Note: the PDK is modified. The flow below ran on ASAP7 with modified .lib files, in which the cells' delays, pin capacitances and power were randomly rescaled. The results are therefore not those of the original ASAP7. The other PDK files (.lef, .gds, wire RC) are unchanged.

## src/rtl/legv8_ctrl_pkg.sv

```systemverilog
// Shared types and constants for the LEGv8 multicycle controller:
// state encoding, instruction classes, opcode patterns and control encodings.
package legv8_ctrl_pkg;

  typedef enum logic [3:0] {
    FETCH  = 4'd0,
    DECODE = 4'd1,
    EXEC_R = 4'd2,
    EXEC_I = 4'd3,
    ADDR   = 4'd4,
    MEM_RD = 4'd5,
    MEM_WR = 4'd6,
    WB_ALU = 4'd7,
    WB_MEM = 4'd8,
    BRANCH = 4'd9,
    FAULT  = 4'd10
  } state_t;

  typedef enum logic [2:0] {
    CLS_R    = 3'd0,
    CLS_I    = 3'd1,
    CLS_LD   = 3'd2,
    CLS_ST   = 3'd3,
    CLS_CBZ  = 3'd4,
    CLS_CBNZ = 3'd5,
    CLS_B    = 3'd6,
    CLS_ILL  = 3'd7
  } instr_class_t;

  localparam int OPC_BITS = 11;

  localparam logic [10:0] OPC_ADD  = 11'b10001011000;
  localparam logic [10:0] OPC_SUB  = 11'b11001011000;
  localparam logic [10:0] OPC_AND  = 11'b10001010000;
  localparam logic [10:0] OPC_ORR  = 11'b10101010000;
  localparam logic [10:0] OPC_LDUR = 11'b11111000010;
  localparam logic [10:0] OPC_STUR = 11'b11111000000;
  localparam logic [10:0] OPC_ADDI = 11'b10010001000;
  localparam logic [10:0] OPC_SUBI = 11'b11010001000;
  localparam logic [10:0] MASK_IMM = 11'b11111111110;
  localparam logic [10:0] OPC_CBZ  = 11'b10110100000;
  localparam logic [10:0] OPC_CBNZ = 11'b10110101000;
  localparam logic [10:0] MASK_CB  = 11'b11111111000;
  localparam logic [10:0] OPC_B    = 11'b00010100000;
  localparam logic [10:0] MASK_B   = 11'b11111100000;

  localparam logic [1:0] ALU_ADD   = 2'b00;
  localparam logic [1:0] ALU_PASSB = 2'b01;
  localparam logic [1:0] ALU_RTYPE = 2'b10;
  localparam logic [1:0] ALU_IMM   = 2'b11;

  localparam logic [1:0] ALUB_REG = 2'b00;
  localparam logic [1:0] ALUB_IMM = 2'b01;

  localparam logic [1:0] PC_SRC_SEQ    = 2'b00;
  localparam logic [1:0] PC_SRC_COND   = 2'b01;
  localparam logic [1:0] PC_SRC_UNCOND = 2'b10;

  // Pure Moore control word; input-qualified outputs are formed in the top.
  typedef struct packed {
    logic       mem_read;
    logic       iord;
    logic       mem_write;
    logic [1:0] alu_src_b;
    logic [1:0] alu_op;
    logic       mem_to_reg;
    logic       reg_write;
    logic       instr_done;
    logic       fault;
  } ctrl_t;

  function automatic logic op_match(logic [10:0] op, logic [10:0] val, logic [10:0] mask);
    return (op & mask) == val;
  endfunction

  function automatic ctrl_t moore_ctrl(state_t s);
    ctrl_t c;
    c = {$bits(ctrl_t){1'b0}};
    case (s)
      FETCH:  c.mem_read = 1'b1;
      EXEC_R: begin c.alu_src_b = ALUB_REG; c.alu_op = ALU_RTYPE; end
      EXEC_I: begin c.alu_src_b = ALUB_IMM; c.alu_op = ALU_IMM; end
      ADDR:   begin c.alu_src_b = ALUB_IMM; c.alu_op = ALU_ADD; end
      MEM_RD: begin c.mem_read = 1'b1; c.iord = 1'b1; end
      MEM_WR: begin c.mem_write = 1'b1; c.iord = 1'b1; end
      WB_ALU: begin c.reg_write = 1'b1; c.instr_done = 1'b1; end
      WB_MEM: begin c.reg_write = 1'b1; c.mem_to_reg = 1'b1; c.instr_done = 1'b1; end
      BRANCH: begin c.alu_src_b = ALUB_REG; c.alu_op = ALU_PASSB; c.instr_done = 1'b1; end
      FAULT:  c.fault = 1'b1;
      default: c = {$bits(ctrl_t){1'b0}};
    endcase
    return c;
  endfunction

endpackage

```

## src/rtl/multicycle_control_if.sv

```systemverilog
// Controller <-> datapath/memory bundle. The controller uses the slave modport,
// the datapath side (or a testbench) the master modport.
interface multicycle_control_if #(parameter int OPCODE_W = 11);
  logic [OPCODE_W-1:0] opcode;
  logic                zero;
  logic                mem_ready;
  logic                pc_write;
  logic [1:0]          pc_src;
  logic                ir_write;
  logic                iord;
  logic                mem_read;
  logic                mem_write;
  logic                reg2loc;
  logic [1:0]          alu_src_b;
  logic [1:0]          alu_op;
  logic                mem_to_reg;
  logic                reg_write;
  logic                instr_done;
  logic                illegal_instr;
  logic                fault;
  logic [3:0]          state_o;

  modport slave (
    input  opcode, zero, mem_ready,
    output pc_write, pc_src, ir_write, iord, mem_read, mem_write, reg2loc,
           alu_src_b, alu_op, mem_to_reg, reg_write, instr_done,
           illegal_instr, fault, state_o
  );

  modport master (
    output opcode, zero, mem_ready,
    input  pc_write, pc_src, ir_write, iord, mem_read, mem_write, reg2loc,
           alu_src_b, alu_op, mem_to_reg, reg_write, instr_done,
           illegal_instr, fault, state_o
  );
endinterface

```

## src/rtl/legv8_opcode_class.sv

```systemverilog
// Combinational opcode classifier; optional instructions fold into CLS_ILL
// when their SUPPORT_* parameter is 0.
module legv8_opcode_class
  import legv8_ctrl_pkg::*;
#(
  parameter int SUPPORT_IMM  = 1,
  parameter int SUPPORT_CBNZ = 1
) (
  input  logic [10:0]  opcode,
  output instr_class_t cls,
  output logic         reg2loc
);

  // Map opcode to class; reg2loc follows the class so a disabled CBNZ reads Rm.
  always_comb begin
    cls = CLS_ILL;
    if (opcode == OPC_ADD || opcode == OPC_SUB || opcode == OPC_AND || opcode == OPC_ORR) begin
      cls = CLS_R;
    end else if ((SUPPORT_IMM != 0) &&
                 (op_match(opcode, OPC_ADDI, MASK_IMM) || op_match(opcode, OPC_SUBI, MASK_IMM))) begin
      cls = CLS_I;
    end else if (opcode == OPC_LDUR) begin
      cls = CLS_LD;
    end else if (opcode == OPC_STUR) begin
      cls = CLS_ST;
    end else if (op_match(opcode, OPC_CBZ, MASK_CB)) begin
      cls = CLS_CBZ;
    end else if ((SUPPORT_CBNZ != 0) && op_match(opcode, OPC_CBNZ, MASK_CB)) begin
      cls = CLS_CBNZ;
    end else if (op_match(opcode, OPC_B, MASK_B)) begin
      cls = CLS_B;
    end else begin
      cls = CLS_ILL;
    end
    reg2loc = (cls == CLS_ST) || (cls == CLS_CBZ) || (cls == CLS_CBNZ);
  end

endmodule

```

## src/rtl/multicycle_control.sv

```systemverilog
// LEGv8 multicycle controller: Moore FSM with a per-memory-state watchdog.
// Control word is registered from the next state; only input-qualified bits are combinational.
module multicycle_control
  import legv8_ctrl_pkg::*;
#(
  parameter int OPCODE_W     = 11,
  parameter int MAX_WAIT     = 15,
  parameter int SUPPORT_IMM  = 1,
  parameter int SUPPORT_CBNZ = 1
) (
  input logic                 clk,
  input logic                 reset,
  multicycle_control_if.slave bus
);

  localparam int CNT_W = (MAX_WAIT > 0) ? $clog2(MAX_WAIT + 1) : 1;
  localparam logic [CNT_W-1:0] WAIT_LIM = CNT_W'(MAX_WAIT);

  state_t           state_r;
  state_t           next_state_s;
  ctrl_t            ctl_r;
  logic [CNT_W-1:0] wait_cnt_r;
  instr_class_t     cls_s;
  logic             r2l_s;
  logic [10:0]      opc_s;
  logic             waiting_s;
  logic             wd_hit_s;
  logic             pc_write_s;
  logic [1:0]       pc_src_s;
  logic             ir_write_s;
  logic             instr_done_s;
  logic             illegal_s;

  assign opc_s = bus.opcode[OPCODE_W-1 -: OPC_BITS];

  legv8_opcode_class #(
    .SUPPORT_IMM  (SUPPORT_IMM),
    .SUPPORT_CBNZ (SUPPORT_CBNZ)
  ) u_class (
    .opcode  (opc_s),
    .cls     (cls_s),
    .reg2loc (r2l_s)
  );

  assign waiting_s = ((state_r == FETCH) || (state_r == MEM_RD) || (state_r == MEM_WR)) && !bus.mem_ready;
  // A ready on the limit cycle still completes the access.
  assign wd_hit_s  = (MAX_WAIT != 0) && waiting_s && (wait_cnt_r == WAIT_LIM);

  // Next-state selection.
  always_comb begin
    next_state_s = state_r;
    case (state_r)
      FETCH: begin
        if (bus.mem_ready)  next_state_s = DECODE;
        else if (wd_hit_s)  next_state_s = FAULT;
        else                next_state_s = FETCH;
      end
      DECODE: begin
        case (cls_s)
          CLS_R:                    next_state_s = EXEC_R;
          CLS_I:                    next_state_s = EXEC_I;
          CLS_LD, CLS_ST:           next_state_s = ADDR;
          CLS_CBZ, CLS_CBNZ, CLS_B: next_state_s = BRANCH;
          default:                  next_state_s = FAULT;
        endcase
      end
      EXEC_R, EXEC_I: next_state_s = WB_ALU;
      ADDR: begin
        if (cls_s == CLS_LD)       next_state_s = MEM_RD;
        else if (cls_s == CLS_ST)  next_state_s = MEM_WR;
        else                       next_state_s = FAULT;
      end
      MEM_RD: begin
        if (bus.mem_ready)  next_state_s = WB_MEM;
        else if (wd_hit_s)  next_state_s = FAULT;
        else                next_state_s = MEM_RD;
      end
      MEM_WR: begin
        if (bus.mem_ready)  next_state_s = FETCH;
        else if (wd_hit_s)  next_state_s = FAULT;
        else                next_state_s = MEM_WR;
      end
      WB_ALU, WB_MEM, BRANCH: next_state_s = FETCH;
      FAULT:                  next_state_s = FAULT;
      default:                next_state_s = FAULT;
    endcase
  end

  // State, watchdog counter and registered Moore control word.
  always_ff @(posedge clk) begin
    if (reset) begin
      state_r    <= FETCH;
      wait_cnt_r <= {CNT_W{1'b0}};
      ctl_r      <= moore_ctrl(FETCH);
    end else begin
      state_r <= next_state_s;
      ctl_r   <= moore_ctrl(next_state_s);
      if (next_state_s != state_r) begin
        wait_cnt_r <= {CNT_W{1'b0}};
      end else if (waiting_s && (MAX_WAIT != 0)) begin
        wait_cnt_r <= wait_cnt_r + CNT_W'(1);
      end else begin
        wait_cnt_r <= wait_cnt_r;
      end
    end
  end

  // Outputs that depend on mem_ready, zero or opcode class in the current state.
  always_comb begin
    pc_write_s   = 1'b0;
    pc_src_s     = PC_SRC_SEQ;
    ir_write_s   = 1'b0;
    instr_done_s = ctl_r.instr_done;
    illegal_s    = 1'b0;
    case (state_r)
      FETCH: begin
        ir_write_s = bus.mem_ready;
        pc_write_s = bus.mem_ready;
      end
      DECODE: illegal_s    = (cls_s == CLS_ILL);
      MEM_WR: instr_done_s = bus.mem_ready;
      BRANCH: begin
        case (cls_s)
          CLS_B:    begin pc_write_s = 1'b1;      pc_src_s = PC_SRC_UNCOND; end
          CLS_CBZ:  begin pc_write_s = bus.zero;  pc_src_s = PC_SRC_COND;   end
          CLS_CBNZ: begin pc_write_s = !bus.zero; pc_src_s = PC_SRC_COND;   end
          default:  begin pc_write_s = 1'b0;      pc_src_s = PC_SRC_SEQ;    end
        endcase
      end
      default: pc_write_s = 1'b0;
    endcase
  end

  assign bus.pc_write      = !reset && pc_write_s;
  assign bus.pc_src        = reset ? 2'b00 : pc_src_s;
  assign bus.ir_write      = !reset && ir_write_s;
  assign bus.iord          = !reset && ctl_r.iord;
  assign bus.mem_read      = !reset && ctl_r.mem_read;
  assign bus.mem_write     = !reset && ctl_r.mem_write;
  assign bus.reg2loc       = !reset && r2l_s && (state_r != FETCH) && (state_r != FAULT);
  assign bus.alu_src_b     = reset ? 2'b00 : ctl_r.alu_src_b;
  assign bus.alu_op        = reset ? 2'b00 : ctl_r.alu_op;
  assign bus.mem_to_reg    = !reset && ctl_r.mem_to_reg;
  assign bus.reg_write     = !reset && ctl_r.reg_write;
  assign bus.instr_done    = !reset && instr_done_s;
  assign bus.illegal_instr = !reset && illegal_s;
  assign bus.fault         = !reset && ctl_r.fault;
  assign bus.state_o       = reset ? 4'd0 : state_r;

endmodule
```

## src/flat_wrapper.sv

```systemverilog
// flat-port wrapper written by rule: the top's interface ports become plain ports
module multicycle_control_flat import legv8_ctrl_pkg::*;
#(
  parameter int OPCODE_W     = 11,
  parameter int MAX_WAIT     = 15,
  parameter int SUPPORT_IMM  = 1,
  parameter int SUPPORT_CBNZ = 1
)
  (clk, reset, bus_opcode, bus_zero, bus_mem_ready, bus_pc_write, bus_pc_src, bus_ir_write, bus_iord, bus_mem_read, bus_mem_write, bus_reg2loc, bus_alu_src_b, bus_alu_op, bus_mem_to_reg, bus_reg_write, bus_instr_done, bus_illegal_instr, bus_fault, bus_state_o);
  multicycle_control_if #(.OPCODE_W(OPCODE_W)) bus_i ();
  input logic clk;
  input logic reset;
  input wire logic [$bits(bus_i.opcode)-1:0] bus_opcode;
  input wire logic [$bits(bus_i.zero)-1:0] bus_zero;
  input wire logic [$bits(bus_i.mem_ready)-1:0] bus_mem_ready;
  output wire logic [$bits(bus_i.pc_write)-1:0] bus_pc_write;
  output wire logic [$bits(bus_i.pc_src)-1:0] bus_pc_src;
  output wire logic [$bits(bus_i.ir_write)-1:0] bus_ir_write;
  output wire logic [$bits(bus_i.iord)-1:0] bus_iord;
  output wire logic [$bits(bus_i.mem_read)-1:0] bus_mem_read;
  output wire logic [$bits(bus_i.mem_write)-1:0] bus_mem_write;
  output wire logic [$bits(bus_i.reg2loc)-1:0] bus_reg2loc;
  output wire logic [$bits(bus_i.alu_src_b)-1:0] bus_alu_src_b;
  output wire logic [$bits(bus_i.alu_op)-1:0] bus_alu_op;
  output wire logic [$bits(bus_i.mem_to_reg)-1:0] bus_mem_to_reg;
  output wire logic [$bits(bus_i.reg_write)-1:0] bus_reg_write;
  output wire logic [$bits(bus_i.instr_done)-1:0] bus_instr_done;
  output wire logic [$bits(bus_i.illegal_instr)-1:0] bus_illegal_instr;
  output wire logic [$bits(bus_i.fault)-1:0] bus_fault;
  output wire logic [$bits(bus_i.state_o)-1:0] bus_state_o;
  assign bus_i.opcode = bus_opcode;
  assign bus_i.zero = bus_zero;
  assign bus_i.mem_ready = bus_mem_ready;
  assign bus_pc_write = bus_i.pc_write;
  assign bus_pc_src = bus_i.pc_src;
  assign bus_ir_write = bus_i.ir_write;
  assign bus_iord = bus_i.iord;
  assign bus_mem_read = bus_i.mem_read;
  assign bus_mem_write = bus_i.mem_write;
  assign bus_reg2loc = bus_i.reg2loc;
  assign bus_alu_src_b = bus_i.alu_src_b;
  assign bus_alu_op = bus_i.alu_op;
  assign bus_mem_to_reg = bus_i.mem_to_reg;
  assign bus_reg_write = bus_i.reg_write;
  assign bus_instr_done = bus_i.instr_done;
  assign bus_illegal_instr = bus_i.illegal_instr;
  assign bus_fault = bus_i.fault;
  assign bus_state_o = bus_i.state_o;
  multicycle_control #(.OPCODE_W(OPCODE_W), .MAX_WAIT(MAX_WAIT), .SUPPORT_IMM(SUPPORT_IMM), .SUPPORT_CBNZ(SUPPORT_CBNZ)) u_core (.clk(clk), .reset(reset), .bus(bus_i));
endmodule
```

## config.mk

```make
export PLATFORM = asap7
export DESIGN_NAME = multicycle_control_flat
export DESIGN_NICKNAME = d
export VERILOG_FILES = /design/src/rtl/legv8_ctrl_pkg.sv /design/src/rtl/multicycle_control_if.sv /design/src/rtl/legv8_opcode_class.sv /design/src/rtl/multicycle_control.sv /design/src/flat_wrapper.sv
export SDC_FILE = /design/constraint.sdc
export NUM_CORES = 1
export LEC_CHECK = 0
export ABC_AREA = 1
export BUFFER_PORTS_ARGS = -buffer_cell BUFx2_ASAP7_75t_R
export CELL_PAD_IN_SITES_DETAIL_PLACEMENT = 2
export CELL_PAD_IN_SITES_GLOBAL_PLACEMENT = 2
export CORE_MARGIN = 0.75
export CORE_UTILIZATION = 38
export CORNER = TC
export DETAILED_ROUTE_END_ITERATION = 10
export GPL_ROUTABILITY_DRIVEN = 0
export GPL_TIMING_DRIVEN = 0
export PLACE_DENSITY = 0.86
export SLEW_MARGIN = 0
export SYNTH_ARGS = -nofsm -noshare
export SYNTH_HDL_FRONTEND = slang
export SYNTH_HIERARCHICAL = 1
export SYNTH_MINIMUM_KEEP_SIZE = 0
export SYNTH_SLANG_ARGS = --single-unit
export TC_NLDM_LIB_FILES = /design/modified/asap7sc7p5t_AO_RVT_TT_nldm_211120.lib /design/modified/asap7sc7p5t_INVBUF_RVT_TT_nldm_220122.lib /design/modified/asap7sc7p5t_OA_RVT_TT_nldm_211120.lib /design/modified/asap7sc7p5t_SIMPLE_RVT_TT_nldm_211120.lib /design/modified/asap7sc7p5t_SEQ_RVT_TT_nldm_220123.lib
```

## constraint.sdc

```tcl
# times in ps, capacitances in fF
create_clock -name clk -period 1274 [get_ports clk]
set_clock_uncertainty 20 [all_clocks]
set_input_delay 254.8 -clock clk [delete_from_list [all_inputs] [get_ports clk]]
set_output_delay 254.8 -clock clk [all_outputs]
set_load 10 [all_outputs]
```

## asap7_excerpts/config.mk

```make
# From asap7/config.mk (excerpt)
# A value set with ?= is a default, which the design's own settings replace.
export DONT_USE_CELLS          = *x1p*_ASAP7* *xp*_ASAP7*
export DONT_USE_CELLS          += SDF* ICG*
export PLACE_DENSITY ?= 0.60
export MIN_ROUTING_LAYER       ?= M2
export MIN_CLK_ROUTING_LAYER   ?= M4
export MAX_ROUTING_LAYER       ?= M7
```

## asap7_excerpts/tech.lef

```lef
# From asap7/lef/asap7_tech_1x_201209.lef (excerpt)
LAYER M2
  TYPE ROUTING ;
  DIRECTION HORIZONTAL ;
  WIDTH 0.018 ;
  PITCH 0.045 0.036 ;
END M2
LAYER M3
  TYPE ROUTING ;
  DIRECTION VERTICAL ;
  PITCH 0.036 ;
  WIDTH 0.018 ;
END M3
LAYER M4
  TYPE ROUTING ;
  DIRECTION HORIZONTAL ;
  PITCH 0.048 ;
  WIDTH 0.024 ;
END M4
LAYER M5
  TYPE ROUTING ;
  DIRECTION VERTICAL ;
  PITCH 0.048 ;
  WIDTH 0.024 ;
END M5
LAYER M6
  TYPE ROUTING ;
  DIRECTION HORIZONTAL ;
  PITCH 0.064 ;
  WIDTH 0.032 ;
END M6
LAYER M7
  TYPE ROUTING ;
  DIRECTION VERTICAL ;
  PITCH 0.064 ;
  WIDTH 0.032 ;
  TYPE ROUTING ;
  DIRECTION VERTICAL ;
END M7
# From asap7/lef/asap7sc7p5t_28_R_1x_220121a.lef (excerpt)
SITE asap7sc7p5t
  CLASS CORE ;
  SIZE 0.054 BY 0.270 ;
END asap7sc7p5t
```

## asap7_excerpts/setRC.tcl

```tcl
# From asap7/setRC.tcl (excerpt)
# kohm/um and fF/um, for estimates until the routed wires are extracted.
set_layer_rc -layer M2 -resistance 4.62311E-02 -capacitance 1.84542E-01
set_layer_rc -layer M3 -resistance 3.63251E-02 -capacitance 1.53955E-01
set_layer_rc -layer M4 -resistance 2.03083E-02 -capacitance 1.89434E-01
set_layer_rc -layer M5 -resistance 1.93005E-02 -capacitance 1.71593E-01
set_layer_rc -layer M6 -resistance 1.18619E-02 -capacitance 1.76146E-01
set_layer_rc -layer M7 -resistance 1.25311E-02 -capacitance 1.47030E-01
set_wire_rc -signal -resistance 3.23151E-02 -capacitance 1.73323E-01
set_wire_rc -clock -resistance 5.13971E-02 -capacitance 1.44549E-01
```

## asap7_excerpts/modified/cells.lib

```liberty
/* modified .lib (not the original values) */
/* An excerpt, not the whole library; the values are the modified ones that the flow read. Cells:
   for some kinds of gate, the type with the most instances after synthesis of run 1. It also covers
   part of the worst setup path after synthesis of run 1. Some of that path's arcs have their delay
   table, with only the index points near the path's slews and loads. Of an arc's conditions, only
   those that set its delay on the path are kept. Further tables are examples, with their first few
   index points only. Units and nominal conditions, the same in each file, are given once. Other
   cells, attributes and tables are omitted. */
/* /design/modified/asap7sc7p5t_AO_RVT_TT_nldm_211120.lib (modified) */
library (asap7sc7p5t_AO_RVT_TT_nldm_211120) {
  delay_model : table_lookup;
  capacitive_load_unit (1,ff);
  leakage_power_unit : "1pW";
  time_unit : "1ps";
  voltage_unit : "1V";
  input_threshold_pct_fall : 50;
  input_threshold_pct_rise : 50;
  nom_voltage : 0.7;
  output_threshold_pct_fall : 50;
  output_threshold_pct_rise : 50;
  slew_lower_threshold_pct_fall : 10;
  slew_lower_threshold_pct_rise : 10;
  slew_upper_threshold_pct_fall : 90;
  slew_upper_threshold_pct_rise : 90;
  lu_table_template (delay_template_7x7_x1) {
    variable_1 : input_net_transition;
    variable_2 : total_output_net_capacitance;
  }
  cell (AO21x1_ASAP7_75t_R) {
    area : 0.08748;
    leakage_power () {
      value : 157.733;
    }
    pin (Y) {
      direction : output;
      function : "(A1 * A2) + (B)";
      max_capacitance : 46.08;
      timing () {
        related_pin : "A2";
        timing_sense : positive_unate;
        timing_type : combinational;
        cell_rise (delay_template_7x7_x1) {
          index_1 ("5, 10, 20, 40");
          index_2 ("5.76, 11.52");
          values ( \
            "63.5621, 102.019", \
            "66.152, 104.619", \
            "71.0474, 109.552", \
            "78.3653, 116.894" \
          );
        }
      }
    }
    pin (A1) {
      direction : input;
      capacitance : 0.483742;
    }
    pin (A2) {
      direction : input;
      capacitance : 0.495917;
    }
    pin (B) {
      direction : input;
      capacitance : 0.496541;
    }
  }
}
/* /design/modified/asap7sc7p5t_INVBUF_RVT_TT_nldm_220122.lib (modified) */
library (asap7sc7p5t_INVBUF_RVT_TT_nldm_211120) {
  lu_table_template (delay_template_7x7_x1) {
    variable_1 : input_net_transition;
    variable_2 : total_output_net_capacitance;
  }
  cell (BUFx2_ASAP7_75t_R) {
    area : 0.0729;
    leakage_power () {
      value : 170.532;
    }
    pin (Y) {
      direction : output;
      function : "A";
      max_capacitance : 92.16;
    }
    pin (A) {
      direction : input;
      capacitance : 0.528936;
    }
  }
  cell (BUFx6f_ASAP7_75t_R) {
    area : 0.1458;
    pin (Y) {
      direction : output;
      function : "A";
      max_capacitance : 184.32;
      timing () {
        related_pin : "A";
        timing_sense : positive_unate;
        timing_type : combinational;
        cell_fall (delay_template_7x7_x1) {
          index_1 ("5, 10");
          index_2 ("5.76, 11.52");
          values ( \
            "21.5441, 26.0183", \
            "23.7241, 28.2073" \
          );
        }
      }
    }
    pin (A) {
      direction : input;
      capacitance : 1.19084;
    }
  }
  cell (INVx1_ASAP7_75t_R) {
    area : 0.04374;
    leakage_power () {
      value : 37.8575;
    }
    pin (Y) {
      direction : output;
      function : "!A";
      max_capacitance : 46.08;
      timing () {
        related_pin : "A";
        timing_sense : negative_unate;
        timing_type : combinational;
        cell_fall (delay_template_7x7_x1) {
          index_1 ("20, 40");
          index_2 ("1.44, 2.88, 5.76, 11.52");
          values ( \
            "16.0492, 22.082, 33.2364, 55.6788", \
            "21.3871, 29.4998, 42.0588, 64.386" \
          );
        }
      }
    }
    pin (A) {
      direction : input;
      capacitance : 0.551736;
    }
  }
}
/* /design/modified/asap7sc7p5t_OA_RVT_TT_nldm_211120.lib (modified) */
library (asap7sc7p5t_OA_RVT_TT_nldm_211120) {
  lu_table_template (delay_template_7x7_x1) {
    variable_1 : input_net_transition;
    variable_2 : total_output_net_capacitance;
  }
  power_lut_template (power_template_7x7_x1) {
    variable_1 : input_transition_time;
    variable_2 : total_output_net_capacitance;
  }
  cell (OAI21x1_ASAP7_75t_R) {
    area : 0.11664;
    leakage_power () {
      value : 159.697;
    }
    pin (Y) {
      direction : output;
      function : "(!A1 * !A2) + (!B)";
      max_capacitance : 46.08;
      timing () {
        related_pin : "A1";
        timing_sense : negative_unate;
        timing_type : combinational;
        cell_rise (delay_template_7x7_x1) {
          index_1 ("5, 10, 20");
          index_2 ("0.72, 1.44, 2.88");
          values ( \
            "11.0548, 14.1041, 20.1558", \
            "12.678, 15.7579, 21.8478", \
            "16.0449, 19.2846, 25.3957" \
          );
        }
      }
      internal_power () {
        related_pin : "B";
        when : "(!A1 * A2)";
        rise_power (power_template_7x7_x1) {
          index_1 ("5, 10");
          index_2 ("0.72, 1.44, 2.88");
          values ( \
            "0.333216, 0.336795, 0.342545", \
            "0.32351, 0.329991, 0.332347" \
          );
        }
      }
    }
    pin (A1) {
      direction : input;
      capacitance : 1.31263;
    }
    pin (A2) {
      direction : input;
      capacitance : 1.12395;
    }
    pin (B) {
      direction : input;
      capacitance : 1.47581;
    }
  }
}
/* /design/modified/asap7sc7p5t_SIMPLE_RVT_TT_nldm_211120.lib (modified) */
library (asap7sc7p5t_SIMPLE_RVT_TT_nldm_211120) {
  lu_table_template (delay_template_7x7_x1) {
    variable_1 : input_net_transition;
    variable_2 : total_output_net_capacitance;
  }
  power_lut_template (power_template_7x7_x1) {
    variable_1 : input_transition_time;
    variable_2 : total_output_net_capacitance;
  }
  cell (AND2x2_ASAP7_75t_R) {
    area : 0.08748;
    leakage_power () {
      value : 131.812;
    }
    pin (Y) {
      direction : output;
      function : "(A * B)";
      max_capacitance : 92.16;
      timing () {
        related_pin : "A";
        timing_sense : positive_unate;
        timing_type : combinational;
        cell_rise (delay_template_7x7_x1) {
          index_1 ("5, 10, 20");
          index_2 ("1.44, 2.88, 5.76");
          values ( \
            "33.1605, 39.2753, 49.8991", \
            "35.2275, 41.3239, 51.9886", \
            "39.1671, 45.253, 55.8905" \
          );
        }
      }
    }
    pin (A) {
      direction : input;
      capacitance : 0.434993;
    }
    pin (B) {
      direction : input;
      capacitance : 0.47369;
    }
  }
  cell (NAND2x1_ASAP7_75t_R) {
    area : 0.08748;
    leakage_power () {
      value : 89.4108;
    }
    pin (Y) {
      direction : output;
      function : "(!A) + (!B)";
      max_capacitance : 46.08;
    }
    pin (A) {
      direction : input;
      capacitance : 0.950576;
    }
    pin (B) {
      direction : input;
      capacitance : 0.950718;
    }
  }
  cell (NAND2x2_ASAP7_75t_R) {
    area : 0.1458;
    pin (Y) {
      direction : output;
      function : "(!A) + (!B)";
      max_capacitance : 92.16;
      timing () {
        related_pin : "B";
        timing_sense : negative_unate;
        timing_type : combinational;
        cell_rise (delay_template_7x7_x1) {
          index_1 ("20, 40, 80");
          index_2 ("1.44, 2.88, 5.76");
          values ( \
            "24.884, 31.3007, 42.1826", \
            "33.2728, 41.8958, 55.6519", \
            "45.1911, 57.1609, 75.6826" \
          );
        }
      }
    }
    pin (A) {
      direction : input;
      capacitance : 1.84517;
    }
    pin (B) {
      direction : input;
      capacitance : 1.95794;
    }
  }
  cell (NOR2x1_ASAP7_75t_R) {
    area : 0.08748;
    leakage_power () {
      value : 83.7041;
    }
    pin (Y) {
      direction : output;
      function : "(!A * !B)";
      max_capacitance : 46.08;
      internal_power () {
        related_pin : "B";
        rise_power (power_template_7x7_x1) {
          index_1 ("5, 10");
          index_2 ("0.72, 1.44");
          values ( \
            "0.173342, 0.176739", \
            "0.167846, 0.173073" \
          );
        }
      }
    }
    pin (A) {
      direction : input;
      capacitance : 1.1015;
    }
    pin (B) {
      direction : input;
      capacitance : 1.1189;
    }
  }
  cell (NOR2x2_ASAP7_75t_R) {
    area : 0.1458;
    pin (Y) {
      direction : output;
      function : "(!A * !B)";
      max_capacitance : 92.16;
      timing () {
        related_pin : "A";
        timing_sense : negative_unate;
        timing_type : combinational;
        cell_rise (delay_template_7x7_x1) {
          index_1 ("10, 20, 40");
          index_2 ("1.44, 2.88");
          values ( \
            "16.8351, 21.3154", \
            "20.4963, 25.5006", \
            "25.3829, 31.3901" \
          );
        }
      }
    }
    pin (A) {
      direction : input;
      capacitance : 2.12387;
    }
    pin (B) {
      direction : input;
      capacitance : 2.25591;
    }
  }
  cell (NOR3x1_ASAP7_75t_R) {
    area : 0.16038;
    pin (Y) {
      direction : output;
      function : "(!A * !B * !C)";
      max_capacitance : 46.08;
      timing () {
        related_pin : "C";
        timing_sense : negative_unate;
        timing_type : combinational;
        cell_fall (delay_template_7x7_x1) {
          index_1 ("10, 20, 40");
          index_2 ("1.44, 2.88");
          values ( \
            "24.6526, 32.3797", \
            "29.9963, 37.5814", \
            "39.9479, 48.5832" \
          );
        }
      }
    }
    pin (A) {
      direction : input;
      capacitance : 1.44742;
    }
    pin (B) {
      direction : input;
      capacitance : 1.40603;
    }
    pin (C) {
      direction : input;
      capacitance : 1.35872;
    }
  }
  cell (OR4x1_ASAP7_75t_R) {
    area : 0.10206;
    leakage_power () {
      value : 69.285;
    }
    pin (Y) {
      direction : output;
      function : "(A) + (B) + (C) + (D)";
      max_capacitance : 46.08;
      timing () {
        related_pin : "A";
        timing_sense : positive_unate;
        timing_type : combinational;
        cell_rise (delay_template_7x7_x1) {
          index_1 ("5, 10");
          index_2 ("0.72, 1.44, 2.88");
          values ( \
            "24.5636, 30.1432, 40.7411", \
            "27.6483, 33.2015, 43.8092" \
          );
        }
      }
    }
    pin (A) {
      direction : input;
      capacitance : 0.780989;
    }
    pin (B) {
      direction : input;
      capacitance : 0.72293;
    }
    pin (C) {
      direction : input;
      capacitance : 0.717588;
    }
    pin (D) {
      direction : input;
      capacitance : 0.743074;
    }
  }
  cell (TIELOx1_ASAP7_75t_R) {
    area : 0.04374;
    leakage_power () {
      value : 1.80459;
    }
    pin (L) {
      direction : output;
      function : "0";
    }
  }
  cell (XOR2x2_ASAP7_75t_R) {
    area : 0.16038;
    leakage_power () {
      value : 186.65;
    }
    pin (Y) {
      direction : output;
      function : "(A * !B) + (!A * B)";
      max_capacitance : 92.16;
      timing () {
        related_pin : "B";
        timing_sense : negative_unate;
        timing_type : combinational;
        when : "A";
        cell_rise (delay_template_7x7_x1) {
          index_1 ("40, 80, 160");
          index_2 ("1.44, 2.88");
          values ( \
            "80.689, 87.8225", \
            "96.203, 103.211", \
            "118.3, 125.357" \
          );
        }
      }
    }
    pin (A) {
      direction : input;
      capacitance : 0.874795;
    }
    pin (B) {
      direction : input;
      capacitance : 0.923429;
    }
  }
}
/* /design/modified/asap7sc7p5t_SEQ_RVT_TT_nldm_220123.lib (modified) */
library (asap7sc7p5t_SEQ_RVT_TT_nldm_220123) {
  lu_table_template (delay_template_7x7) {
    variable_1 : input_net_transition;
    variable_2 : total_output_net_capacitance;
  }
  power_lut_template (passive_power_template_7x1) {
    variable_1 : input_transition_time;
  }
  cell (DFFHQNx1_ASAP7_75t_R) {
    area : 0.2916;
    leakage_power () {
      value : 190.682;
    }
    pin (QN) {
      direction : output;
      function : "IQN";
      max_capacitance : 46.08;
      timing () {
        related_pin : "CLK";
        timing_sense : non_unate;
        timing_type : rising_edge;
        cell_rise (delay_template_7x7) {
          index_1 ("5, 10, 20");
          index_2 ("0.72, 1.44, 2.88");
          values ( \
            "55.325, 61.075, 70.44", \
            "57.3613, 63.1178, 72.4848", \
            "61.2061, 66.9643, 76.3302" \
          );
        }
      }
    }
    pin (CLK) {
      direction : input;
      capacitance : 0.455747;
      internal_power () {
        when : "(!D * !QN)";
        fall_power (passive_power_template_7x1) {
          index_1 ("5, 10");
          values ( \
            "0.470546, 0.467732" \
          );
        }
      }
    }
    pin (D) {
      direction : input;
      capacitance : 0.536469;
    }
    ff (IQN,IQNN) {
      clocked_on : "CLK";
      next_state : "!D";
    }
  }
}
```

(results with the modified .lib)
# Word-level counts from Yosys, hierarchy flattened
# Index checks and enable logic that the tools add are counted.
dict set report classes {
  n_mux 36
  shifts 0
  multipliers 0
  n_addsub 1
  n_lt_le_gt_ge 0
  eq_ne 39
  bitwise_logic 0
  reduce_logical 40
  div_mod_pow 0
}
# cell n
set op_table {}
lappend op_table {{$eq A11 B11 Y1 const B} 6}
lappend op_table {{$mux W4} 9}
lappend op_table {{$eq A4 B3 Y1 const B} 8}
lappend op_table {{$pmux W4 S7} 1}
lappend op_table {{$eq A4 B4 Y1 const B} 6}
lappend op_table {{$eq A10 B10 Y1 const B} 2}
lappend op_table {{$eq A4 B2 Y1 const B} 4}
lappend op_table {{$eq A8 B8 Y1 const B} 2}
lappend op_table {{$pmux W4 S4} 1}
lappend op_table {{$logic_and A1 B1 Y1} 15}
lappend op_table {{$reduce_or A2 Y1} 7}
lappend op_table {{$eq A3 B3 Y1 const B} 4}
lappend op_table {{$mux W2} 6}
lappend op_table {{$mux W3} 4}
lappend op_table {{$pmux W3 S4} 1}
lappend op_table {{$mux W1} 11}
lappend op_table {{$reduce_or A3 Y1} 3}
lappend op_table {{$logic_not A4 Y1} 2}
lappend op_table {{$logic_or A1 B1 Y1} 8}
lappend op_table {{$eq A3 B2 Y1 const B} 2}
lappend op_table {{$eq A6 B3 Y1 const B} 1}
lappend op_table {{$add A4 B1 Y4 const B} 1}
lappend op_table {{$eq A4 B1 Y1 const B} 1}
lappend op_table {{$ne A4 B4 Y1} 1}
lappend op_table {{other kinds (8)} 10}
dict set report word_totals {
  latchBits 0
  memories 0
  ff_bits 19
  word_cells 127
  romBits 0
  mem_bits_rw 0
  input_bits 15
  output_inout_bits 21
}

# Depth between registers and ports, before layout
# Gate-level depths: netlist of run 1.
dict set report logic_depth {
  word_depth 15
  depth_mapped 18
  depth_no_buf 18
}

# By module
# The synthesis of run 1 kept the hierarchy.
# mod seq_area_each_um2 instances area_per_inst_um2 cells_each
set by_module_without_submodules {}
lappend by_module_without_submodules {multicycle_control 5.249 1 22.278 191}
lappend by_module_without_submodules {legv8_opcode_class 0.000 1 4.870 50}

# Least setup slack after synthesis of run 1
# Ideal clock, no wire load.
dict set report synth_timing {
  path_kind {input-to-output}
  from {in bus_opcode[3]}
  to {out bus_pc_write}
  n_path_buf 1
  path_stages 9
  required_time_ps 999.2
  path_slack_ps 364.7
  arrival_ps 634.5
  cell_sequence {BUFx6f NOR2x2 NOR3x1 NAND2x2 NOR2x1 NOR2x2 INVx1 XOR2x2 AO21x1}
}
dict set report synth_via {
  elab_chain_cells 11
  elab_cells_between_ends 26
  cone_classes {13 x eq/ne; 8 x mux; 5 x reduce/logical}
}
# element line
set synth_lines {}
lappend synth_lines {{start: declaration} flat_wrapper.sv:13} ;# input wire logic [$bits(bus_i.opcode)-1:0] bus_opcode;
lappend synth_lines {{$eq A8 B8 Y1} legv8_ctrl_pkg.sv:73} ;# return (op & mask) == val;
lappend synth_lines {{$mux W2} legv8_opcode_class.sv:28} ;# end else if ((SUPPORT_CBNZ != 0) && op_match(opcode, OPC_CBNZ, MASK_CB)) begin
lappend synth_lines {{$mux W2} legv8_opcode_class.sv:26} ;# end else if (op_match(opcode, OPC_CBZ, MASK_CB)) begin
lappend synth_lines {{$mux W3} legv8_opcode_class.sv:24} ;# end else if (opcode == OPC_STUR) begin
lappend synth_lines {{$mux W3} legv8_opcode_class.sv:22} ;# end else if (opcode == OPC_LDUR) begin
lappend synth_lines {{$mux W3} legv8_opcode_class.sv:19} ;# end else if ((SUPPORT_IMM != 0) &&
lappend synth_lines {{$mux W3 *} legv8_opcode_class.sv:17} ;# if (opcode == OPC_ADD || opcode == OPC_SUB || opcode == OPC_AND || opcode == OPC_ORR) begin
lappend synth_lines {{via u_core.cls_s[0]} multicycle_control.sv:23} ;# instr_class_t cls_s;
lappend synth_lines {{$eq A3 B3 Y1} multicycle_control.sv:123} ;# case (cls_s)
lappend synth_lines {{$pmux W1 S3 *} multicycle_control.sv:123}
lappend synth_lines {{$pmux W1 S2 *} multicycle_control.sv:115} ;# case (state_r)
lappend synth_lines {{$logic_and A1 B1 Y1 *} multicycle_control.sv:134} ;# assign bus.pc_write = !reset && pc_write_s;
lappend synth_lines {{end: declaration} flat_wrapper.sv:16} ;# output wire logic [$bits(bus_i.pc_write)-1:0] bus_pc_write;
# Mark *: on every way through the listed nets, which the timed path passes. The rest lies on a longest branch.

# Worst setup path in the final report of run 1
dict set report layout_timing {
  from {in bus_opcode[10]}
  to {out bus_pc_write}
}
dict set report layout_via {
  elab_chain_cells 12
  elab_cells_between_ends 28
  cone_classes {14 x eq/ne; 9 x mux; 5 x reduce/logical}
}
# element line
set layout_lines {}
lappend layout_lines {{$eq A6 B3 Y1} legv8_ctrl_pkg.sv:73}
lappend layout_lines {{$mux W1} legv8_opcode_class.sv:30} ;# end else if (op_match(opcode, OPC_B, MASK_B)) begin
lappend layout_lines {{$mux W2} legv8_opcode_class.sv:28}
lappend layout_lines {{$mux W2} legv8_opcode_class.sv:26}
lappend layout_lines {{$mux W3} legv8_opcode_class.sv:24}
lappend layout_lines {{$mux W3} legv8_opcode_class.sv:22}
lappend layout_lines {{$mux W3} legv8_opcode_class.sv:19}
lappend layout_lines {{$mux W3 *} legv8_opcode_class.sv:17}
lappend layout_lines {{via u_core.cls_s[0]} multicycle_control.sv:23}
lappend layout_lines {{$eq A3 B3 Y1} multicycle_control.sv:123}
lappend layout_lines {{$pmux W1 S3 *} multicycle_control.sv:123}
lappend layout_lines {{$pmux W1 S2 *} multicycle_control.sv:115}
lappend layout_lines {{$logic_and A1 B1 Y1 *} multicycle_control.sv:134}
# Marked as above.

# The excerpt's cells in the synthesized netlist of run 1
# cell n area_um2
set synth_cell_usage {}
lappend synth_cell_usage {NOR2x1 48 4.199}
lappend synth_cell_usage {INVx1 38 1.662}
lappend synth_cell_usage {OAI21x1 20 2.333}
lappend synth_cell_usage {DFFHQNx1 18 5.249}
lappend synth_cell_usage {NAND2x1 15 1.312}
lappend synth_cell_usage {NAND2x2 13 1.895}
lappend synth_cell_usage {NOR3x1 9 1.443}
lappend synth_cell_usage {NOR2x2 9 1.312}
lappend synth_cell_usage {AND2x2 8 0.700}
lappend synth_cell_usage {AO21x1 6 0.525}
lappend synth_cell_usage {BUFx2 4 0.292}
lappend synth_cell_usage {XOR2x2 2 0.321}
lappend synth_cell_usage {BUFx6f 1 0.146}
lappend synth_cell_usage {OR4x1 1 0.102}
lappend synth_cell_usage {TIELOx1 1 0.044}
lappend synth_cell_usage {{types not in the excerpt (21)} 48 5.613}
lappend synth_cell_usage {total 241 27.148}

# Cell delays on the worst setup path before layout of run 1
# Ideal clock, no wire load.
dict set report synth_path_start {
  path_kind {input-to-output}
  input_arrival_ps 254.8
}
# cell pins edge_in_out input_transition_ps fanout output_load_fF arc_delay_ps
set synth_path_arcs {}
lappend synth_path_arcs {BUFx6f {A -> Y} {fall -> fall} 0.0 5 7.23 20.5}
lappend synth_path_arcs {NOR2x2 {A -> Y} {fall -> rise} 15.4 1 1.30 18.3}
lappend synth_path_arcs {NOR3x1 {C -> Y} {rise -> fall} 18.7 1 1.96 32.0}
lappend synth_path_arcs {NAND2x2 {B -> Y} {fall -> rise} 38.0 2 2.24 37.1}
lappend synth_path_arcs {NOR2x1 {B -> Y} {rise -> fall} 39.8 1 2.25 35.8}
lappend synth_path_arcs {NOR2x2 {B -> Y} {fall -> rise} 46.1 3 1.62 26.3}
lappend synth_path_arcs {INVx1 {A -> Y} {rise -> fall} 32.1 6 4.65 34.0}
lappend synth_path_arcs {XOR2x2 {B -> Y} {fall -> rise} 43.8 1 0.50 77.5}
lappend synth_path_arcs {AO21x1 {A2 -> Y} {rise -> rise} 17.5 1 10.00 98.2}
dict set report synth_capture {
  arrival_ps 634.5
  required_time_ps 999.2
  path_slack_ps 364.7
}

(results with the modified .lib)
==> results of run 1 <==
## through the flow
| step | instance area (um^2) | setup WS [ps] | power [mW] | utilization, % | cells |
|---|---|---|---|---|---|
| 2_1_floorplan | 27.15 | 364.7 | 0.1007 | - | 241 |
| 3_3_place_gp | 31.36 | 331.2 | 0.1111 | 44.48 | 336 |
| 3_5_place_dp | 31.36 | 326.5 | 0.1121 | 44.48 | 336 |
| 4_1_cts | 31.76 | 324.9 | 0.1216 | 45.04 | 340 |
| 5_1_grt | 31.76 | 310.0 | 0.1259 | 45.04 | 340 |
| 6_report | 31.76 | 328.6 | 0.1199 | 45.04 | 340 |
## flip-flops by register name, indices dropped and copies added, names as in the netlist
| signal | flops |
|---|---|
| u_core/wait_cnt_r | 4 |
| u_core/ctl_r | 10 |
| u_core/state_r | 4 |
## critical path: cells and delay by family
family          cells  cell delay [ps]
compound gates      1               34
xor+xnor            1               82
buf+inv             4              122
simple gates        5              175
## metal layers
| metal | track usage, % | vias to the layer above | wire (um) |
|---|---|---|---|
| M3 | 16.53 | 49 | 280 |
| M4 | 1.241 | 21 | 20 |
| M5 | 2.247 | 0 | 18 |
| M7 | 0 | - | 0 |
| M6 | 0 | 0 | 0 |
| M1 | - | 806 | - |
| M2 | 13.05 | 987 | 196 |
## final timing paths
path	end	slack (ps)	depth (start not counted)
worst max-delay path	bus_pc_write	329	11
worst min-delay path	u_core/wait_cnt_r[3]	100	4
worst max register to register	u_core/wait_cnt_r[1]	743	10
worst min register to register	u_core/wait_cnt_r[3]	100	4
## kinds of logic (layout without fill, tap and decap cells)
| group | Yosys count | in the layout | synth area share, % |
|---|---|---|---|
| DFF | 18 | 18 | 19.33 |
| buffers and inverters | 63 | 100 | 15.52 |
| and+or+nand+nor | 115 | 115 | 45.38 |
| other | 1 | 1 | 0.1611 |
| AOI/OAI and AO/OA | 41 | 41 | 17.83 |
| xor gates and xnor gates | 3 | 3 | 1.772 |
## area by class of cell
type                       count  area, um^2
sequential                    18       5.249
fill                         511       38.75
multi-input combinational    159       17.64
buffer                        10       1.458
timing repair buffer          33       2.406
tap                           62       1.808
inverter                      53       2.756
tie                            1     0.04374
clock buffer                   4      0.3937
## cells in the final DEF, fill, tap and decap left out, drive strengths merged
| cell type | count |
|---|---|
| INV | 53 |
| OAI22 | 5 |
| AND4 | 2 |
| AOI21 | 1 |
| BUF | 47 |
| AOI211 | 1 |
| OA21 | 5 |
| DFFHQN | 18 |
| NAND2 | 28 |
| XNOR2 | 1 |
| OA211 | 1 |
| NOR2 | 57 |
| AND3 | 7 |
| AO32 | 1 |
| AND2 | 8 |
| NAND3 | 1 |
| OA31 | 1 |
| AO21 | 6 |
| XOR2 | 2 |
| TIELO | 1 |
| OR3 | 1 |
| OAI21 | 20 |
| OR4 | 1 |
| NOR3 | 10 |
## where the power goes
group / total (mW) / switching (mW) / internal [mW] / leakage, nW
registers: 0.0226 / 0.00368 / 0.0189 / 3.31
logic: 0.0874 / 0.0623 / 0.0250 / 25.6
clock network: 0.00998 / 0.00519 / 0.00479 / 0.554
total: 0.120 / 0.0712 / 0.0487 / 29.4
==> flow_summary.toml, run 1 <==
[setup_path]
rr_startpoint = "u_core/state_r[0]"
cpPeakStageDelay_ps = 82
crit_start = "bus_opcode[10]"
critical-path-slowest-cell = "XOR2x2"
path_class = "in2out"
crit_chain = "BUFx2, INVx2, NOR2x1, AND2x2, NAND2x2, NOR2x1, NOR2x2, INVx1, XOR2x2, AO21x1, BUFx2"
cp_max_fo = 6
crit_path_end_kind = "output port"
start_kind = "input pin"
critical_path_required_ps = 999
cp.arrival_ps = 671

[floorplanning]
die_y_um = 9.952
start_util_pct = 38.50
core-area_um2 = 70.51
dieArea_um2 = 99.04
placement_rows = 31
die_width_um = 9.952
ios = 36

[logic_synthesis]
synth_warnings = 34
async_flop_share_pct = 0
syn_area_per_cell_um2 = 0.1126
synth_top_area_share_pct = 19.33
yosys.area.top_type = "DFFHQNx1"
synthCells = 241
yosys-top-cells-area = "DFFHQNx1 19%, NOR2x1 15%, OAI21x1 8.6%, NAND2x2 7.0%, INVx1 6.1%"
synth_cell_types = 36
netlist_top_cells_count = "48 x NOR2x1, 38 x INVx1, 20 x OAI21x1, 18 x DFFHQNx1, 15 x NAND2x1"
syn-num-nets = 256
syn_area_um2 = 27.15
synth-seq-cells = 18
synth-main-ff-cell = "DFFHQNx1"
yosysMostFrequentCell = "NOR2x1"
ys_seq_area_share_pct = 19.33

[timing]
fmax_ghz = 1.058
maxSlewHeadroom_pct = 64.81
worst_slew_pin_slew_ps = 112.6
whs_ps = 99.97
min_period_ps = 945.4
rsz0062_at_grt = "false"
slew_violations = 0
setup_viol = 0
fin_setup_tns_ps = 0
finalCritPeriodShare_pct = 74.21
hold_violations = 0

[clocking]
cts_buffers = 3
cts_tree = "done"
cts_resized = 0
cts.sinks = 18
clk_path_buf_depth = 2
clk_latency_ps = 55
clockRootBuffer = "BUFx2"
cts_setup_buffers = 0
cts.htree.levels = 1
holdBufCountCts = 0
clkTransAtPathRegs_ps = 39

[placement]
portBuffers = 33
hpwl_um = 464.8

[global_routing]
grt_pass1_wl_um = 880
groute.usage.overall_pct = 6.937
grt_pass1_vias = 2032
grt_max_degree = 11
grt_overflow = 0

[finish]
num_antenna_cells = 0
nets = 294
synthToLayoutAreaGrowth_pct = 16.97
drive_gt1_share_pct = 37.05

[pwr]
vdd_drop_max_uv = 950.2
cellLeakagePower_nw = 29.41
p_per_area_nw_per_um2 = 3777

[drt]
ant_nets = 0
totalWireLength_um = 516
drt-vias-per-instance = 5.479
wl_per_cell_um = 1.518
drt_first_pass_iters = 2
drc = 0
vias = 1863
first_iter_violations = 22

[hold_path]
hold_class = "reg2reg"
hp-start = "u_core/wait_cnt_r[3]"

[outcome]
status = "finished, final reports clean"

[job]
cap_violations = 0
No activity file was read; power rests on OpenSTA's default activity.
==> run 2: changes to the inputs <==
--- a/config.mk
+++ b/config.mk
@@ -10,12 +10,12 @@
 export CELL_PAD_IN_SITES_DETAIL_PLACEMENT = 2
 export CELL_PAD_IN_SITES_GLOBAL_PLACEMENT = 2
 export CORE_MARGIN = 0.75
-export CORE_UTILIZATION = 38
+export CORE_UTILIZATION = 35
 export CORNER = TC
 export DETAILED_ROUTE_END_ITERATION = 10
 export GPL_ROUTABILITY_DRIVEN = 0
 export GPL_TIMING_DRIVEN = 0
-export PLACE_DENSITY = 0.86
+export PLACE_DENSITY = 0.8
 export SLEW_MARGIN = 0
 export SYNTH_ARGS = -nofsm -noshare
 export SYNTH_HDL_FRONTEND = slang
==> constraint.sdc (replaced) <==
# times in ps, capacitances in fF
create_clock -name clk -period 870 [get_ports clk]
set_clock_uncertainty 20 [all_clocks]
set_input_delay 174 -clock clk [delete_from_list [all_inputs] [get_ports clk]]
set_output_delay 174 -clock clk [all_outputs]
set_load 10 [all_outputs]
(results with the modified .lib)
==> run 2 against run 1 <==
Net effect: total power grew 47%; sequential power grew 48%; clock power grew 43%; core utilization shrank 2.9 points; largest cell class unchanged; final cell count grew 0.59%.
==> flow_summary.toml, run 2 (same netlist as run 1, synthesis figures left out) <==
[outcome]
status = "finished, final reports clean"

[clocking]
cts_buffers = 3
clk_latency_ps = 54
clk_path_buf_depth = 2
cts_resized = 0
clockRootBuffer = "BUFx2"
cts.sinks = 18
holdBufCountCts = 0
cts_setup_buffers = 0
cts.htree.levels = 1
clkTransAtPathRegs_ps = 38
cts_tree = "done"

[floorplanning]
core-area_um2 = 75.58
die_width_um = 10.31
die_y_um = 10.31
dieArea_um2 = 106.2
start_util_pct = 35.92
ios = 36
placement_rows = 32

[finish]
mostFrequentLayoutCell = "NOR2x1"
final_cell_mix = "48 x NOR2x1, 40 x BUFx2, 38 x INVx1"
largest_reg_flops = 10
reg.largest.list = "u_core/ctl_r: 10 flops, u_core/state_r: 4 flops, u_core/wait_cnt_r: 4 flops"
nets = 294
drive_gt1_share_pct = 37.05
synthToLayoutAreaGrowth_pct = 17.19
largest-register = "u_core/ctl_r"
stdcell_count = 342
num_antenna_cells = 0

[global_routing]
grt_max_degree = 11
grt_pass1_vias = 1994
grt_pass1_wl_um = 894
groute.usage.overall_pct = 6.342
grt_overflow = 0

[placement]
dp.cells = 338
portBuffers = 33
dp_slack_ps = 83.66
hpwl_um = 468.6

[drt]
ant_nets = 0
wl_m2_um = 215
wl_per_cell_um = 1.526
route.m4.wl_um = 20
drt-vias-per-instance = 5.380
drt_first_pass_iters = 2
routed-wl-m3_um = 277
drc = 0
vias = 1840
totalWireLength_um = 522
first_iter_violations = 16

[pwr]
vdd_drop_max_uv = 1290
clkPwrFrac_pct = 8.1
switchingPower_mw = 0.1047
cell_internal_pwr_mw = 0.07137
p_per_area_nw_per_um2 = 5537
p_seq_share_pct = 18.9
power_mw = 0.1761
cellLeakagePower_nw = 29.41
switching_share_pct = 59.46
comb_power_share_pct = 72.9

[timing]
fin_setup_tns_ps = 0
min_period_ps = 775.7
hold_violations = 0
finalCritPeriodShare_pct = 89.16
maxSlewHeadroom_pct = 63.20
whs_ps = 100.3
slew_violations = 0
layout_setup_ws_ps = 94.33
rsz0062_at_grt = "false"
worst_slew_pin_slew_ps = 117.8
setup_viol = 0
fmax_ghz = 1.289

[setup_path]
cp_max_fo = 6
critical_path_required_ps = 676
start_kind = "input pin"
crit_path_end_kind = "output port"
cp.arrival_ps = 582
path_class = "in2out"

[hold_path]
hold_class = "reg2reg"

[job]
cap_violations = 0
[run 2: cell counts in the layout (fill, tap and decap cells not counted)]
No cell type changed its count.
[run 2: layout make-up]
type | count | area, um^2
buffer | 10 | 1.458
clock buffer | 4 | 0.3937
fill | 511 | 43.77
inverter | 53 | 2.756
multi-input combinational | 159 | 17.64
sequential | 18 | 5.249
tap | 64 | 1.866
tie | 1 | 0.04374
timing repair buffer | 33 | 2.406
[run 2: per-layer routing]
layer	vias up	track usage (%)	part of all wire, %
M1	806	-	-
M2	973	13.40	41
M3	49	14.22	53
M4	12	1.124	3.8
M5	0	1.523	1.7
M6	0	0	0
M7	-	0	0
[run 2: worst paths after layout]
kind	startpoint	end	slack (ps)	cells after the start
worst max-delay path	bus_opcode[10]	bus_pc_write	94	11
worst min-delay path	u_core/wait_cnt_r[3]	u_core/wait_cnt_r[3]	100	4
worst max register to register	u_core/state_r[0]	u_core/wait_cnt_r[1]	330	10
worst min register to register	u_core/wait_cnt_r[3]	u_core/wait_cnt_r[3]	100	4
[run 2: power groups by stage]
stage	Combinational (mW)	Clock, mW	Sequential, mW
after global routing	0.136	0.0152	0.0336
after detailed placement	0.130	0	0.0343
after floorplan	0.114	0	0.0336
after global placement	0.129	0	0.0342
final	0.128	0.0143	0.0334
after CTS	0.130	0.0146	0.0333
[run 2: per-stage QoR]
step,util (%),area (um^2)
floorplan,-,27.15
global placement,41.57,31.42
detailed placement,41.57,31.42
CTS,42.09,31.81
global route,42.09,31.81
finish,42.09,31.81
[run 2: critical path: stages]
cell,delay (ps)
BUFx2,22
INVx2,14
NOR2x1,20
AND2x2,48
NAND2x2,36
NOR2x1,36
NOR2x2,29
INVx1,37
XOR2x2,81
AO21x1,35
BUFx2,46
==> run 3: changes to the inputs <==
--- a/config.mk
+++ b/config.mk
@@ -9,6 +9,7 @@
 export BUFFER_PORTS_ARGS = -buffer_cell BUFx2_ASAP7_75t_R
 export CELL_PAD_IN_SITES_DETAIL_PLACEMENT = 2
 export CELL_PAD_IN_SITES_GLOBAL_PLACEMENT = 2
+export CORE_ASPECT_RATIO = 1.4
 export CORE_MARGIN = 0.75
 export CORE_UTILIZATION = 35
 export CORNER = TC
(results with the modified .lib)
==> run 3 against run 2 <==
Net effect: die area increased by 0.35%; count of clock-buffer cells in the layout unchanged; non-clock buffer count unchanged; sequential share of layout area decreased by 0.18 points; global-route usage increased by 0.58 points; design area increased by 1.1%; first-iteration DRC count decreased by 100%; clock power about the same; via count increased by 2.5%; worst hold slack got worse by 0.58 ps; core utilization increased by 0.28 points.
==> flow_summary.toml, run 3 (same netlist as run 1, synthesis figures left out) <==
[finish]
nets = 294
synthToLayoutAreaGrowth_pct = 18.47
num_antenna_cells = 0
fin_util_pct = 42.37
largest_reg_flops = 10
nFillCells = 534
largest-register = "u_core/ctl_r"
drive_gt1_share_pct = 37.05
mostFrequentLayoutCell = "NOR2x1"
reg.largest.list = "u_core/ctl_r: 10 flops, u_core/state_r: 4 flops, u_core/wait_cnt_r: 4 flops"
final_cell_mix = "48 x NOR2x1, 40 x BUFx2, 38 x INVx1"

[clocking]
cts_buffers = 3
holdBufCountCts = 0
cts.sinks = 18
clk_path_buf_depth = 2
clk_latency_ps = 55
cts_tree = "done"
cts_resized = 0
clkTransAtPathRegs_ps = 35
cts.htree.levels = 1
clockRootBuffer = "BUFx2"
cts_setup_buffers = 0

[global_routing]
grt_pass1_wl_um = 897
groute.usage.overall_pct = 6.917
grt_pass1_vias = 2018
grt_max_degree = 11
grt_overflow = 0

[hold_path]
min_delay_path_depth = 4
hold_class = "reg2reg"

[timing]
finalCritPeriodShare_pct = 89.89
worst_slew_pin_slew_ps = 112.8
fin_setup_tns_ps = 0
slew_violations = 0
rsz0062_at_grt = "false"
maxSlewHeadroom_pct = 64.74
hold_violations = 0
setup_viol = 0
min_period_ps = 782.0
fmax_ghz = 1.279

[outcome]
status = "finished, final reports clean"

[setup_path]
cpPeakStageDelay_ps = 81
path_class = "in2out"
reg2reg_depth = 10
r2r_slack_ps = 332
cp.arrival_ps = 588
cp_max_fo = 6
crit_cells = 10
cp_top_family = "simple AND/OR/NAND/NOR gates"
start_kind = "input pin"
critical_path_required_ps = 676
crit_chain = "BUFx2, NAND2x2, NOR3x1, NAND2x2, NOR2x1, NOR2x2, INVx1, XOR2x2, AO21x1, BUFx2"
critical-path-slowest-cell = "XOR2x2"
crit_path_end_kind = "output port"
crit_buf_inv = 3

[pwr]
p_per_area_nw_per_um2 = 5458
cellLeakagePower_nw = 29.41
vdd_drop_max_uv = 1037

[floorplanning]
dieArea_um2 = 106.6
die_y_um = 11.92
ios = 36
placement_rows = 38
start_util_pct = 35.77
core-area_um2 = 75.90
die_width_um = 8.943

[drt]
drc = 0
drt_first_pass_iters = 1
wl_per_cell_um = 1.523
vias = 1886
drt-vias-per-instance = 5.328
totalWireLength_um = 539
ant_nets = 0
first_iter_violations = 0

[placement]
hpwl_um = 491.8
portBuffers = 33

[job]
cap_violations = 0
run 3: final cells by class:
class	count	area [um^2]	share of cell area [%]
Multi-Input combinational cell	159	17.64	54.85
Sequential cell	18	5.249	16.32
Inverter	53	2.756	8.568
Timing Repair Buffer	33	2.406	7.480
Tap cell	76	2.216	6.890
Buffer	10	1.458	4.533
Clock buffer	4	0.3937	1.224
Tie cell	1	0.04374	0.1360
run 3: worst paths after layout:
check / startpoint / end
hold / removal: u_core/wait_cnt_r[3] / u_core/wait_cnt_r[3]
setup / recovery: bus_opcode[4] / bus_pc_write
hold reg to reg: u_core/wait_cnt_r[3] / u_core/wait_cnt_r[3]
setup reg to reg: u_core/state_r[0] / u_core/wait_cnt_r[0]
run 3: metrics by stage:
step | std cells | power (mW) | worst slack, ps | hold WS (ps) | instance area (um^2)
global placement | 350 | 0.1620 | 81.75 | 97.88 | 31.77
CTS | 354 | 0.1774 | 81.46 | 99.75 | 32.16
finish | 354 | 0.1756 | 88.00 | 99.74 | 32.16
floorplan | 241 | 0.1474 | 122.3 | 94.31 | 27.15
global route | 354 | 0.1835 | 62.54 | 108.0 | 32.16
detailed placement | 350 | 0.1635 | 74.46 | 100.3 | 31.77
run 3: worst reg2reg max path, stage by stage, from the launching register on:
cell and delay, ps:
DFFHQNx1 108, NAND2x2 82, NOR2x2 42, NAND2x2 47, NAND2x2 31, NOR2x2 29, NAND2x2 40, INVx4 28
NOR2x1 28, OAI21x1 48, NOR3x1 34
run 3: report_power, final:
group | internal [mW] | switching (mW) | leakage, nW
logic | 0.0366 | 0.0913 | 25.6
registers | 0.0277 | 0.00548 | 3.31
clock network | 0.00700 | 0.00736 | 0.554
run 3: routing by layer:
| layer | GRT usage [%] | wire length [um] |
|---|---|---|
| M4 | 1.502 | 22 |
| M7 | 0 | 0 |
| M2 | 11.08 | 171 |
| M6 | 0 | 0 |
| M5 | 2.438 | 15 |
| M3 | 17.87 | 330 |
